[src/rtl/jt51_cpu_wr.sv]
// Host write port of the JT51 core: latches globals locally and hands
// channel/operator writes to the register file through held update strobes.
module jt51_cpu_wr (
    input  logic       clk,
    input  logic       rst_n,
    input  logic       cs_n,
    input  logic       wr_n,
    input  logic       a0,
    input  logic [7:0] din,
    output logic [7:0] dout,
    input  logic       busy_in,
    input  logic       flag_A,
    input  logic       flag_B,
    output logic [7:0] d_out,
    output logic [1:0] op,
    output logic [2:0] ch,
    output logic       up_rl,
    output logic       up_kc,
    output logic       up_kf,
    output logic       up_pms,
    output logic       up_dt1,
    output logic       up_tl,
    output logic       up_ks,
    output logic       up_amsen,
    output logic       up_dt2,
    output logic       up_d1l,
    output logic       up_keyon,
    output logic [9:0] value_A,
    output logic [7:0] value_B,
    output logic       load_A,
    output logic       load_B,
    output logic       en_irq_A,
    output logic       en_irq_B,
    output logic       csm,
    output logic       clr_flag_A,
    output logic       clr_flag_B,
    output logic       lfo_rst,
    output logic [7:0] lfo_freq,
    output logic [6:0] amd,
    output logic [6:0] pmd,
    output logic [1:0] lfo_w,
    output logic [1:0] ct,
    output logic       ne,
    output logic [4:0] nfrq
);

    localparam int unsigned NUP      = 11;
    localparam int unsigned UP_RL    = 0;
    localparam int unsigned UP_KC    = 1;
    localparam int unsigned UP_KF    = 2;
    localparam int unsigned UP_PMS   = 3;
    localparam int unsigned UP_DT1   = 4;
    localparam int unsigned UP_TL    = 5;
    localparam int unsigned UP_KS    = 6;
    localparam int unsigned UP_AMSEN = 7;
    localparam int unsigned UP_DT2   = 8;
    localparam int unsigned UP_D1L   = 9;
    localparam int unsigned UP_KEYON = 10;

    typedef enum logic [1:0] {IDLE, ARMED, UPDATE} state_t;

    typedef struct packed {
        logic [9:0] value_a;
        logic [7:0] value_b;
        logic       load_a;
        logic       load_b;
        logic       en_irq_a;
        logic       en_irq_b;
        logic       csm;
        logic       clr_a;
        logic       clr_b;
        logic       lfo_rst;
        logic [7:0] lfo_freq;
        logic [6:0] amd;
        logic [6:0] pmd;
        logic [1:0] lfo_w;
        logic [1:0] ct;
        logic       ne;
        logic [4:0] nfrq;
    } glb_t;

    state_t           state_q, state_d;
    glb_t             glb_q, glb_d;
    logic [7:0]       addr_q, addr_d;
    logic [7:0]       dreg_q, dreg_d;
    logic [1:0]       op_q, op_d;
    logic [2:0]       ch_q, ch_d;
    logic [NUP-1:0]   up_q, up_d;
    logic             we_q;
    logic             busy_in_q;

    logic we_c, wr_ev_c, busy_flag_c, chan_wr_c, glb_wr_c;

    always_ff @(posedge clk or negedge rst_n) begin
        if (!rst_n) begin
            state_q   <= IDLE;
            glb_q     <= '0;
            addr_q    <= '0;
            dreg_q    <= '0;
            op_q      <= '0;
            ch_q      <= '0;
            up_q      <= '0;
            we_q      <= 1'b0;
            busy_in_q <= 1'b0;
        end else begin
            state_q   <= state_d;
            glb_q     <= glb_d;
            addr_q    <= addr_d;
            dreg_q    <= dreg_d;
            op_q      <= op_d;
            ch_q      <= ch_d;
            up_q      <= up_d;
            we_q      <= we_c;
            busy_in_q <= busy_in;
        end
    end

    always_comb begin
        state_d   = state_q;
        glb_d     = glb_q;
        glb_d.clr_a = 1'b0;
        glb_d.clr_b = 1'b0;
        addr_d    = addr_q;
        dreg_d    = dreg_q;
        op_d      = op_q;
        ch_d      = ch_q;
        up_d      = up_q;

        we_c        = ~cs_n & ~wr_n;
        wr_ev_c     = we_c & ~we_q;
        busy_flag_c = (state_q != IDLE);
        chan_wr_c   = wr_ev_c & a0 & ((addr_q >= 8'h20) | (addr_q == 8'h08));
        glb_wr_c    = wr_ev_c & a0 & (addr_q < 8'h20) & (addr_q != 8'h08);

        if (wr_ev_c && !a0) begin
            addr_d = din;
        end

        if (glb_wr_c) begin
            case (addr_q)
                8'h01: glb_d.lfo_rst = din[1];
                8'h0F: begin
                    glb_d.ne   = din[7];
                    glb_d.nfrq = din[4:0];
                end
                8'h10: glb_d.value_a[9:2] = din;
                8'h11: glb_d.value_a[1:0] = din[1:0];
                8'h12: glb_d.value_b = din;
                8'h14: begin
                    glb_d.csm      = din[7];
                    glb_d.clr_b    = din[5];
                    glb_d.clr_a    = din[4];
                    glb_d.en_irq_b = din[3];
                    glb_d.en_irq_a = din[2];
                    glb_d.load_b   = din[1];
                    glb_d.load_a   = din[0];
                end
                8'h18: glb_d.lfo_freq = din;
                8'h19: begin
                    if (din[7]) glb_d.pmd = din[6:0];
                    else        glb_d.amd = din[6:0];
                end
                8'h1B: begin
                    glb_d.ct    = din[7:6];
                    glb_d.lfo_w = din[1:0];
                end
                default: ;
            endcase
        end

        // ARMED waits for a fresh busy_in rise so a stale window cannot end the update
        case (state_q)
            IDLE: begin
                if (chan_wr_c) begin
                    dreg_d = din;
                    op_d   = addr_q[4:3];
                    ch_d   = addr_q[2:0];
                    up_d   = '0;
                    if (addr_q == 8'h08) begin
                        up_d[UP_KEYON] = 1'b1;
                    end else if (addr_q[7:5] == 3'b001) begin
                        case (addr_q[4:3])
                            2'd0:    up_d[UP_RL]  = 1'b1;
                            2'd1:    up_d[UP_KC]  = 1'b1;
                            2'd2:    up_d[UP_KF]  = 1'b1;
                            default: up_d[UP_PMS] = 1'b1;
                        endcase
                    end else begin
                        case (addr_q[7:5])
                            3'd2:    up_d[UP_DT1]   = 1'b1;
                            3'd3:    up_d[UP_TL]    = 1'b1;
                            3'd4:    up_d[UP_KS]    = 1'b1;
                            3'd5:    up_d[UP_AMSEN] = 1'b1;
                            3'd6:    up_d[UP_DT2]   = 1'b1;
                            default: up_d[UP_D1L]   = 1'b1;
                        endcase
                    end
                    state_d = ARMED;
                end
            end
            ARMED: begin
                if (busy_in && !busy_in_q) state_d = UPDATE;
            end
            UPDATE: begin
                if (!busy_in) begin
                    up_d    = '0;
                    state_d = IDLE;
                end
            end
            default: state_d = IDLE;
        endcase
    end

    assign dout       = {busy_flag_c, 5'b0, flag_B, flag_A};
    assign d_out      = dreg_q;
    assign op         = op_q;
    assign ch         = ch_q;
    assign up_rl      = up_q[UP_RL];
    assign up_kc      = up_q[UP_KC];
    assign up_kf      = up_q[UP_KF];
    assign up_pms     = up_q[UP_PMS];
    assign up_dt1     = up_q[UP_DT1];
    assign up_tl      = up_q[UP_TL];
    assign up_ks      = up_q[UP_KS];
    assign up_amsen   = up_q[UP_AMSEN];
    assign up_dt2     = up_q[UP_DT2];
    assign up_d1l     = up_q[UP_D1L];
    assign up_keyon   = up_q[UP_KEYON];
    assign value_A    = glb_q.value_a;
    assign value_B    = glb_q.value_b;
    assign load_A     = glb_q.load_a;
    assign load_B     = glb_q.load_b;
    assign en_irq_A   = glb_q.en_irq_a;
    assign en_irq_B   = glb_q.en_irq_b;
    assign csm        = glb_q.csm;
    assign clr_flag_A = glb_q.clr_a;
    assign clr_flag_B = glb_q.clr_b;
    assign lfo_rst    = glb_q.lfo_rst;
    assign lfo_freq   = glb_q.lfo_freq;
    assign amd        = glb_q.amd;
    assign pmd        = glb_q.pmd;
    assign lfo_w      = glb_q.lfo_w;
    assign ct         = glb_q.ct;
    assign ne         = glb_q.ne;
    assign nfrq       = glb_q.nfrq;

endmodule
[config.mk]
export PLATFORM = ihp-sg13g2
export DESIGN_NAME = jt51_cpu_wr
export DESIGN_NICKNAME = d
export VERILOG_FILES = /design/src/rtl/jt51_cpu_wr.sv
export SDC_FILE = /design/constraint.sdc
export NUM_CORES = 1
export LEC_CHECK = 0
export BUFFER_PORTS_ARGS = -buffer_cell sg13g2_buf_4
export CORE_ASPECT_RATIO = 1.4
export CORE_UTILIZATION = 50
export CTS_CLUSTER_SIZE = 8
export DETAILED_ROUTE_END_ITERATION = 8
export GPL_ROUTABILITY_DRIVEN = 0
export MAX_ROUTING_LAYER = Metal4
export PLACE_DENSITY = 0.79
export SYNTH_ARGS = -nofsm -noshare
export SYNTH_HDL_FRONTEND = slang
export SYNTH_SLANG_ARGS = --single-unit
[constraint.sdc]
create_clock -name clk -period 1.6 [get_ports clk]
set_clock_uncertainty 0.1 [all_clocks]
set_input_delay 0.16 -clock clk [delete_from_list [all_inputs] [get_ports clk]]
set_output_delay 0.16 -clock clk [all_outputs]
set_load 0.005 [all_outputs]
==> results of run 1 <==
[worst max-delay path by stage]
stage | start | to
floorplan | cs_n | lfo_freq[7]
global placement | cs_n | pmd[4]
detailed placement | cs_n | pmd[4]
CTS | addr_q[5] | d_out[2]
global route | addr_q[5] | d_out[2]
finish | addr_q[5] | d_out[2]
[cell type report]
cell class,count,area (um2)
clock buffer,17,749
clock inverter,2,10.9
fill,627,4480
inverter,11,65.3
multi-input combinational,170,2250
sequential,94,4600
tie,5,36.3
timing repair buffer,150,1900
[tightest hold or removal path: stages]
cell and delay, ps:
buf_4 70, nor3_1 50, buf_1 90, nand2_1 50, o21ai_1 40
[stage by stage]
step / util / instance area [um2]
floorplan: - / 7180
global placement: 0.616 / 8690
detailed placement: 0.616 / 8690
CTS: 0.682 / 9610
global route: 0.682 / 9610
finish: 0.682 / 9610
[metal layers]
layer	global-route usage	vias up	routed length (um)
Metal4	0	0	330
Metal1	-	1413	-
Metal3	0.110	42	5150
Metal5	-	-	0
Metal2	0.239	1260	8730
[cell usage after synthesis]
cell	instances	area, um2
dfrbpq_1	94	4600
mux2_1	70	1270
buf_1	21	152
o21ai_1	18	163
nand2_1	16	116
nand3_1	11	99.8
inv_1	10	54.4
nand4_1	8	87.1
nor3_1	7	63.5
nor2_1	6	43.5
buf_2	5	45.4
nand2b_1	5	45.4
nor4_2	5	109
or2_1	4	36.3
a21oi_1	3	27.2
and2_1	3	27.2
nor2b_1	3	27.2
nor4_1	3	32.7
buf_4	2	29.0
nand3b_1	2	25.4
a22oi_1	1	10.8
and4_1	1	14.5
inv_4	1	10.9
nor2_2	1	10.9
nor2b_2	1	12.7
or3_1	1	12.7
or4_1	1	14.5
tielo	1	7.26
[report_power, final]
group	internal (W)	switching [W]
combinational	0.000442	0.000288
sequential	0.00359	0.000146
clock	0.00150	0.000679
total	0.00554	0.00111
[cells by family (layout without fill, tap and decap cells)]
kind of cell,after synthesis,count (layout),share of synthesized area
other,1,5,0.00101
muxes,70,70,0.178
AOI/OAI and AO/OA,22,22,0.0281
and+or+nand+nor,78,78,0.109
DFF,94,94,0.644
buffers and inverters,39,180,0.0408
[cell usage in the layout (no fill, tap or decap), drive strengths merged]
master	count
buf	157
dfrbpq	94
mux2	70
o21ai	18
nand2	16
inv	13
nand3	11
dlygate4sd3	10
nand4	8
nor4	8
nor3	7
nor2	7
nand2b	5
tielo	5
or2	4
nor2b	4
and2	3
a21oi	3
nand3b	2
or3	1
and4	1
a22oi	1
or4	1
[flip-flops by register name (all words and copies together) (netlist names), 2 cells and up]
| name | cells |
|---|---|
| up_q | 11 |
| value_A | 10 |
| addr_q | 8 |
| d_out | 8 |
| lfo_freq | 8 |
| value_B | 8 |
| amd | 7 |
| pmd | 7 |
| nfrq | 5 |
| ch | 3 |
| ct | 2 |
| lfo_w | 2 |
| op | 2 |
| state_q | 2 |
==> run summary, run 1 <==
hold_sp: a0
row count: 37
post-route worst setup slack: 192 ps
postcts setup bufs: 0
CTS tree: built
CP Capture Type: register
Slowest-stage cell, CP: dfrbpq_1
Clock Sinks: 94
Initial Utilization: 0.507
drt initial violations: 158
Largest stage delay, worst path: 250 ps
# hold bufs at CTS: 10
routed vias/inst: 6.05
synth unique cells: 28
Resize count post-CTS: 0
Chip Height: 177 um
overall power: 0.00665 W
Worst EP required: 1680 ps
die area: 0.0240 mm2
Worst Hold Class: primary input to register
leakage: 367 nW
#FFs+latches synth: 94
clock buffer depth: 2
Buffers on Ports: 96
Mapped Cells: 304
first-pass GRT wire length: 21,700 um
Crit Path Category: register to register
final setup violation count: 0
I/O pin count: 106
H-tree levels: 4
sequential-to-total area share from yosys stat: 0.644
worst-case hold path end point: addr_q[5]
via count: 2,715
wire per inst: 31.7 um
worst-path maximum fanout: 8
family with the most delay on the worst path: buffers and inverters
Avg Inst Size Synth: 23.5 um2
R2R setup slack: 190 ps
Clock Tree Root: buf_8
vias in the first global route: 2,901
Post-DP HPWL: 11,100 um
largest net degree at the start of global routing: 17
Placed Cells incl. Taps: 420
PD cells: 692 mW/mm2
die width: 136 um
final worst-path cycle share: 0.880
Total Wirelength: 14,200 um
Post-Syn Area: 0.00715 mm2
maximum vdd drop: 6820 uV
Total Nets Final: 465
Routed Antenna Nets: 0
Area Growth Syn to Fin: 34.4%
Well Taps: 0
FF-to-FF Start: addr_q[5]
Initial DRT Pass Iterations: 4
yosys warns: 1
Hold Fails Final Rpt: 0
status: finished with violations
Crit path arrival time: 1490 ps
crit path launch type: register
WP buf/inv: 2
share of layout cells above drive strength 1: 0.283
Hold Path Stages: 5
Worst-Skew Late Latency: 300 ps
worst slack at placement: 126 ps
DRC: 0
CP cell instances: or3_1 > buf_1 > a21oi_1 > nor2b_2 > buf_4 > mux2_1
Fin Hold WS: 103 ps
max-slew violations: 0
Total Routing Usage GR: 0.116
fmax: 710 MHz
CORE AREA: 0.0141 mm2
Worst Max-Slew Pin Slew: 290 ps
TNS Setup: 0 ps
Final Critical Period: 1410 ps
MaxCap Viol Count: 0
worst r2r dst: d_out[2]
cts bufs inserted: 17
final non-filler cell total: 449
ant diodes: 0
GRT overflow: 0
failing checks: max-fanout violations
Slew HR: 0.884
CTS clk-pin slew, worst paths: 30 ps
antenna violations before repair: 0
unrepaired setup endpoints after global routing: false
Crit path depth: 6
Reg2Reg Depth: 6
max-fanout violation count: 1
(Power assumes the default switching activity.)
==> run 2, diff against run 1 <==
RECOVER_POWER = 25   (was not set)
==> run 2 against run 1 <==
The flow still finishes with violations (max-fanout violations). Core utilization shrank 0.36 points. Setup slack gained 22 ps. Register-to-register slack gained 20 ps. Wire length grew 1.0%. Combinational power shrank 3.0%. Design area shrank 0.53%. Clock power is essentially flat. Sequential cell count is the same. Sequential power is essentially flat. Count of clock-buffer cells in the layout is the same. Critical endpoint unchanged.
==> run summary, run 2 (synthesis gave the netlist of run 1 again) <==
max FFs per register: 11
R2R setup slack: 210 ps
most frequent cells in the layout: 94 x dfrbpq_1, 70 x mux2_1, 54 x buf_4
Well Taps: 0
leakage: 362 nW
Reg area: 0.00460 mm2
Hold Fails Final Rpt: 0
die area: 0.0240 mm2
GRT overflow: 0
PD cells: 692 mW/mm2
ant diodes: 0
Reg2Reg Depth: 6
Crit Path Category: register to register
wire per inst: 32.0 um
Initial Utilization: 0.507
# fillers: 632
DRC: 0
CTS clk-pin slew, worst paths: 30 ps
I/O pin count: 106
Clock Sinks: 94
Hold Path Stages: 5
status: finished with violations
final worst-path cycle share: 0.866
Slowest-stage cell, CP: dfrbpq_1
max-slew violations: 0
Slew HR: 0.886
uppermost layer routed: Metal4
crit path launch type: register
clock buffer depth: 2
first-pass GRT wire length: 21,700 um
Fin Hold WS: 104 ps
via count: 2,765
largest net degree at the start of global routing: 17
TNS Setup: 0 ps
Metal2 WL: 8920 um
worst-path maximum fanout: 8
H-tree levels: 4
vias in the first global route: 2,901
antenna violations before repair: 0
Chip Height: 177 um
Clock Tree Root: buf_8
CP Capture Type: register
cts bufs inserted: 17
Worst Hold Class: primary input to register
Resize count post-CTS: 0
unrepaired setup endpoints after global routing: false
Buffers on Ports: 96
MaxCap Viol Count: 0
postcts setup bufs: 0
Initial DRT Pass Iterations: 4
most common cell after layout, fill and taps aside: dfrbpq_1
final setup violation count: 0
Largest stage delay, worst path: 250 ps
Worst-Skew Late Latency: 300 ps
die width: 136 um
Post-DP HPWL: 11,100 um
largest reg by FF count: up_q
Metal4 Wirelength: 229 um
fmax: 721 MHz
Worst Max-Slew Pin Slew: 286 ps
routed vias/inst: 6.16
CP cell instances: or3_1 > buf_1 > a21oi_1 > nor2b_2 > buf_4 > mux2_1
CTS tree: built
max-fanout violation count: 1
Area Growth Syn to Fin: 33.7%
Final Critical Period: 1390 ps
Total Nets Final: 465
failing checks: max-fanout violations
row count: 37
CORE AREA: 0.0141 mm2
drt initial violations: 178
WL Metal3: 5210 um
Total Wirelength: 14,400 um
Worst EP required: 1680 ps
multi-input logic area: 0.00225 mm2
share of layout cells above drive strength 1: 0.185
Crit path arrival time: 1470 ps
maximum vdd drop: 6600 uV
Total Routing Usage GR: 0.116
Routed Antenna Nets: 0
## run 2: changes by cell type in the layout (fill, tap and decap cells not counted)
| cell | before | now |
|---|---|---|
| dlygate4sd2_1 | 0 | 37 |
| buf_4 | 98 | 54 |
| buf_1 | 38 | 45 |
## run 2: repair_timing
| action | 4_1_cts | 5_1_grt |
|---|---|---|
| setup endpoints to repair | 0 | 0 |
| hold endpoints to repair | 40 | 0 |
| hold buffers | 10 | 0 |
## run 2: critical path, delay by kind of cell (launching register included)
| family | cells | cell delay (ps) |
|---|---|---|
| compound gates | 1 | 80 |
| buf+inv | 2 | 340 |
| flops | 1 | 250 |
| mux | 1 | 170 |
| simple gates | 2 | 330 |
## run 2: metrics by stage
step / cells / utilization / total power, W / cell area [um2] / setup slack (ps)
2_1_floorplan: 308 / - / 0.00402 / 7180 / 261
3_3_place_gp: 420 / 0.616 / 0.00447 / 8690 / 178
3_5_place_dp: 420 / 0.616 / 0.00449 / 8690 / 126
4_1_cts: 449 / 0.682 / 0.00670 / 9610 / 204
5_1_grt: 449 / 0.678 / 0.00683 / 9560 / 113
6_report: 449 / 0.678 / 0.00662 / 9560 / 214
## run 2: power breakdown
| part | switching [W] | internal [W] | total (W) |
|---|---|---|---|
| clock network | 0.000684 | 0.00150 | 0.00218 |
| registers | 0.000136 | 0.00359 | 0.00373 |
| logic | 0.000289 | 0.000419 | 0.000708 |
## run 2: worst paths after layout
check,start,end
setup / recovery,addr_q[5],d_out[2]
hold / removal,a0,addr_q[5]
setup reg to reg,addr_q[5],d_out[2]
hold reg to reg,up_q[8],up_q[8]
max in group asynchronous,rst_n,ch[1]
min in group asynchronous,rst_n,d_out[5]
## run 2: area by class of cell
| class | count | area share |
|---|---|---|
| clock buffers | 17 | 0.0784 |
| clock inverters | 2 | 0.00114 |
| inverters | 11 | 0.00683 |
| multi-input cells | 170 | 0.235 |
| flip-flops and latches | 94 | 0.482 |
| tie cells | 5 | 0.00379 |
| repair buffers | 150 | 0.193 |
## run 2: layer usage
| layer | global-route usage | vias up |
|---|---|---|
| Metal5 | - | - |
| Metal3 | 0.110 | 47 |
| Metal2 | 0.239 | 1308 |
| Metal4 | 0 | 0 |
| Metal1 | - | 1410 |
==> run 3, diff against run 2 <==
GPL_TIMING_DRIVEN = 0   (was not set)
SLEW_MARGIN = 30   (was not set)
clock period = 1.3 ns   (was 1.6 ns; I/O delays follow)
==> run 3 against run 2 <==
The flow finishes with violations (max-fanout violations, negative setup slack). Final cell count up 11%. Sequential power up 24%. Non-clock buffer count up 48. Critical path depth unchanged. Critical path type unchanged. Largest cell class unchanged. Highest routed layer unchanged.
==> run summary, run 3 (synthesis gave the netlist of run 1 again) <==
status: finished with violations
failing checks: max-fanout violations, negative setup slack
final setup violation count: 12
Buffers on Ports: 95
Total Routing Usage GR: 0.132
overall power: 0.00845 W
leakage: 345 nW
die width: 136 um
Metal4 Wirelength: 1180 um
worst-path maximum fanout: 3
crit path launch type: register
I/O pin count: 106
max-slew violations: 0
Hold Path Stages: 3
sw power: 0.00149 W
CP cell instances: nand2b_2 > nor4_2 > nor2b_2 > buf_2 > buf_2 > mux2_1
Well Taps: 0
Post-Layout Inst Area: 0.0103 mm2
maximum vdd drop: 10,500 uV
largest net degree at the start of global routing: 17
Largest stage delay, worst path: 210 ps
Hold Fails Final Rpt: 0
post-route worst setup slack: -26.7 ps
hold_sp: din[7]
WL Metal3: 6340 um
row count: 37
sequential share of power: 0.546
FF-to-FF Start: we_q
Reg2Reg Depth: 6
Comb pwr share: 0.137
max-fanout violation count: 1
Clk pwr share: 0.317
fmax: 754 MHz
GRT overflow: 0
routed vias/inst: 6.29
most common cell after layout, fill and taps aside: buf_4
CP Capture Type: register
clock buffer depth: 2
worst r2r dst: op[0]
Slowest-stage cell, CP: nor2b_2
R2R setup slack: -30 ps
family with the most delay on the worst path: simple AND/OR/NAND/NOR gates
Metal2 WL: 9380 um
Total Wirelength: 16,900 um
Clock Tree Root: buf_8
antenna violations before repair: 0
CORE AREA: 0.0141 mm2
first-pass GRT wire length: 24,700 um
share of layout cells above drive strength 1: 0.328
wire per inst: 34.0 um
fraction of power spent switching nets: 0.176
drt initial violations: 248
Core Util, Final: 0.730
cell repeated most along the worst path: buf_2
DP Area: 0.00879 mm2
Final Critical Period: 1330 ps
ant diodes: 0
most frequent cells in the layout: 95 x buf_4, 88 x dfrbpq_1, 70 x mux2_1
Area Growth Syn to Fin: 43.9%
via count: 3,128
MaxCap Viol Count: 0
Initial Utilization: 0.507
Slew HR: 0.872
Post-DP HPWL: 11,300 um
Clock Sinks: 94
WP buf/inv: 2
Total Nets Final: 513
Worst Hold Class: primary input to register
CTS clk-pin slew, worst paths: 30 ps
unrepaired setup endpoints after global routing: true
Worst Max-Slew Pin Slew: 320 ps
final worst-path cycle share: 1.02
largest reg by FF count: up_q
worst-case hold path end point: ne
Routed Antenna Nets: 0
Worst EP required: 1380 ps
die area: 0.0240 mm2
Crit Path Category: register to register
Initial DRT Pass Iterations: 4
cts bufs inserted: 17
vias in the first global route: 3,276
Crit path arrival time: 1410 ps
max FFs per register: 11
DRC: 0
cell-internal power: 0.00696 W
H-tree levels: 4
Worst-Skew Late Latency: 300 ps
Chip Height: 177 um
PD cells: 820 mW/mm2
CTS tree: built
run 3: cell count changes in the layout (fill, tap and decap cells not counted), sizes merged:
cell | before | now
buf | 120 | 202
dlygate4sd2 | 37 | 3
run 3: layout make-up:
class,count,area [um2]
Sequential cell,94,4620
Fill cell,542,3800
Multi-Input combinational cell,170,2320
Timing Repair Buffer,175,2270
Clock buffer,17,749
Buffer,23,232
Inverter,11,65.3
Tie cell,5,36.3
Clock inverter,2,10.9
run 3: worst max-delay path by stage:
stage	startpoint	endpoint	slack, ps	cells past startpoint
floorplan	addr_q[7]	lfo_freq[7]	2	5
global placement	cs_n	lfo_freq[5]	-320	7
detailed placement	addr_q[6]	d_out[6]	-550	10
CTS	addr_q[7]	amd[5]	1	7
global route	we_q	nfrq[1]	-90	6
finish	we_q	op[0]	-30	6
run 3: repair_timing:
item,CTS,global route
hold endpoints to repair,28,0
endpoints found under the setup margin,80,77
setup buffers,25,15
hold buffers,10,0
resized for setup,29,27
pin swaps,10,11
run 3: through the flow:
stage | setup TNS, ps | cells | worst slack [ps] | hold WS (ps)
2_1_floorplan | 0 | 308 | 2.12 | 62.2
3_3_place_gp | -13120 | 403 | -322 | 133
3_5_place_dp | -23160 | 434 | -553 | 135
4_1_cts | 0 | 484 | 1.34 | 57.0
5_1_grt | -2890 | 497 | -87.5 | 159
6_report | -152 | 497 | -26.7 | 144
run 3: power by group through the flow:
stage | clock (W) | combinational [W] | sequential, W
5_1_grt | 0.00281 | 0.00125 | 0.00465
4_1_cts | 0.00271 | 0.00107 | 0.00460
2_1_floorplan | 0 | 0.000374 | 0.00458
6_report | 0.00268 | 0.00115 | 0.00462
3_5_place_dp | 0 | 0.000963 | 0.00461
3_3_place_gp | 0 | 0.000904 | 0.00459
run 3: worst reg2reg max path: cells and delay by family (launching register included):
| kind | cells | stage delay (ps) |
|---|---|---|
| simple gates | 3 | 530 |
| flops | 1 | 200 |
| mux | 1 | 160 |
| buf+inv | 2 | 220 |
run 3: layer usage:
layer	global-route usage	up-vias	part of all wire
Metal5	-	-	0
Metal4	0.00642	0	0.070
Metal3	0.128	143	0.38
Metal2	0.264	1472	0.56
Metal1	-	1513	-
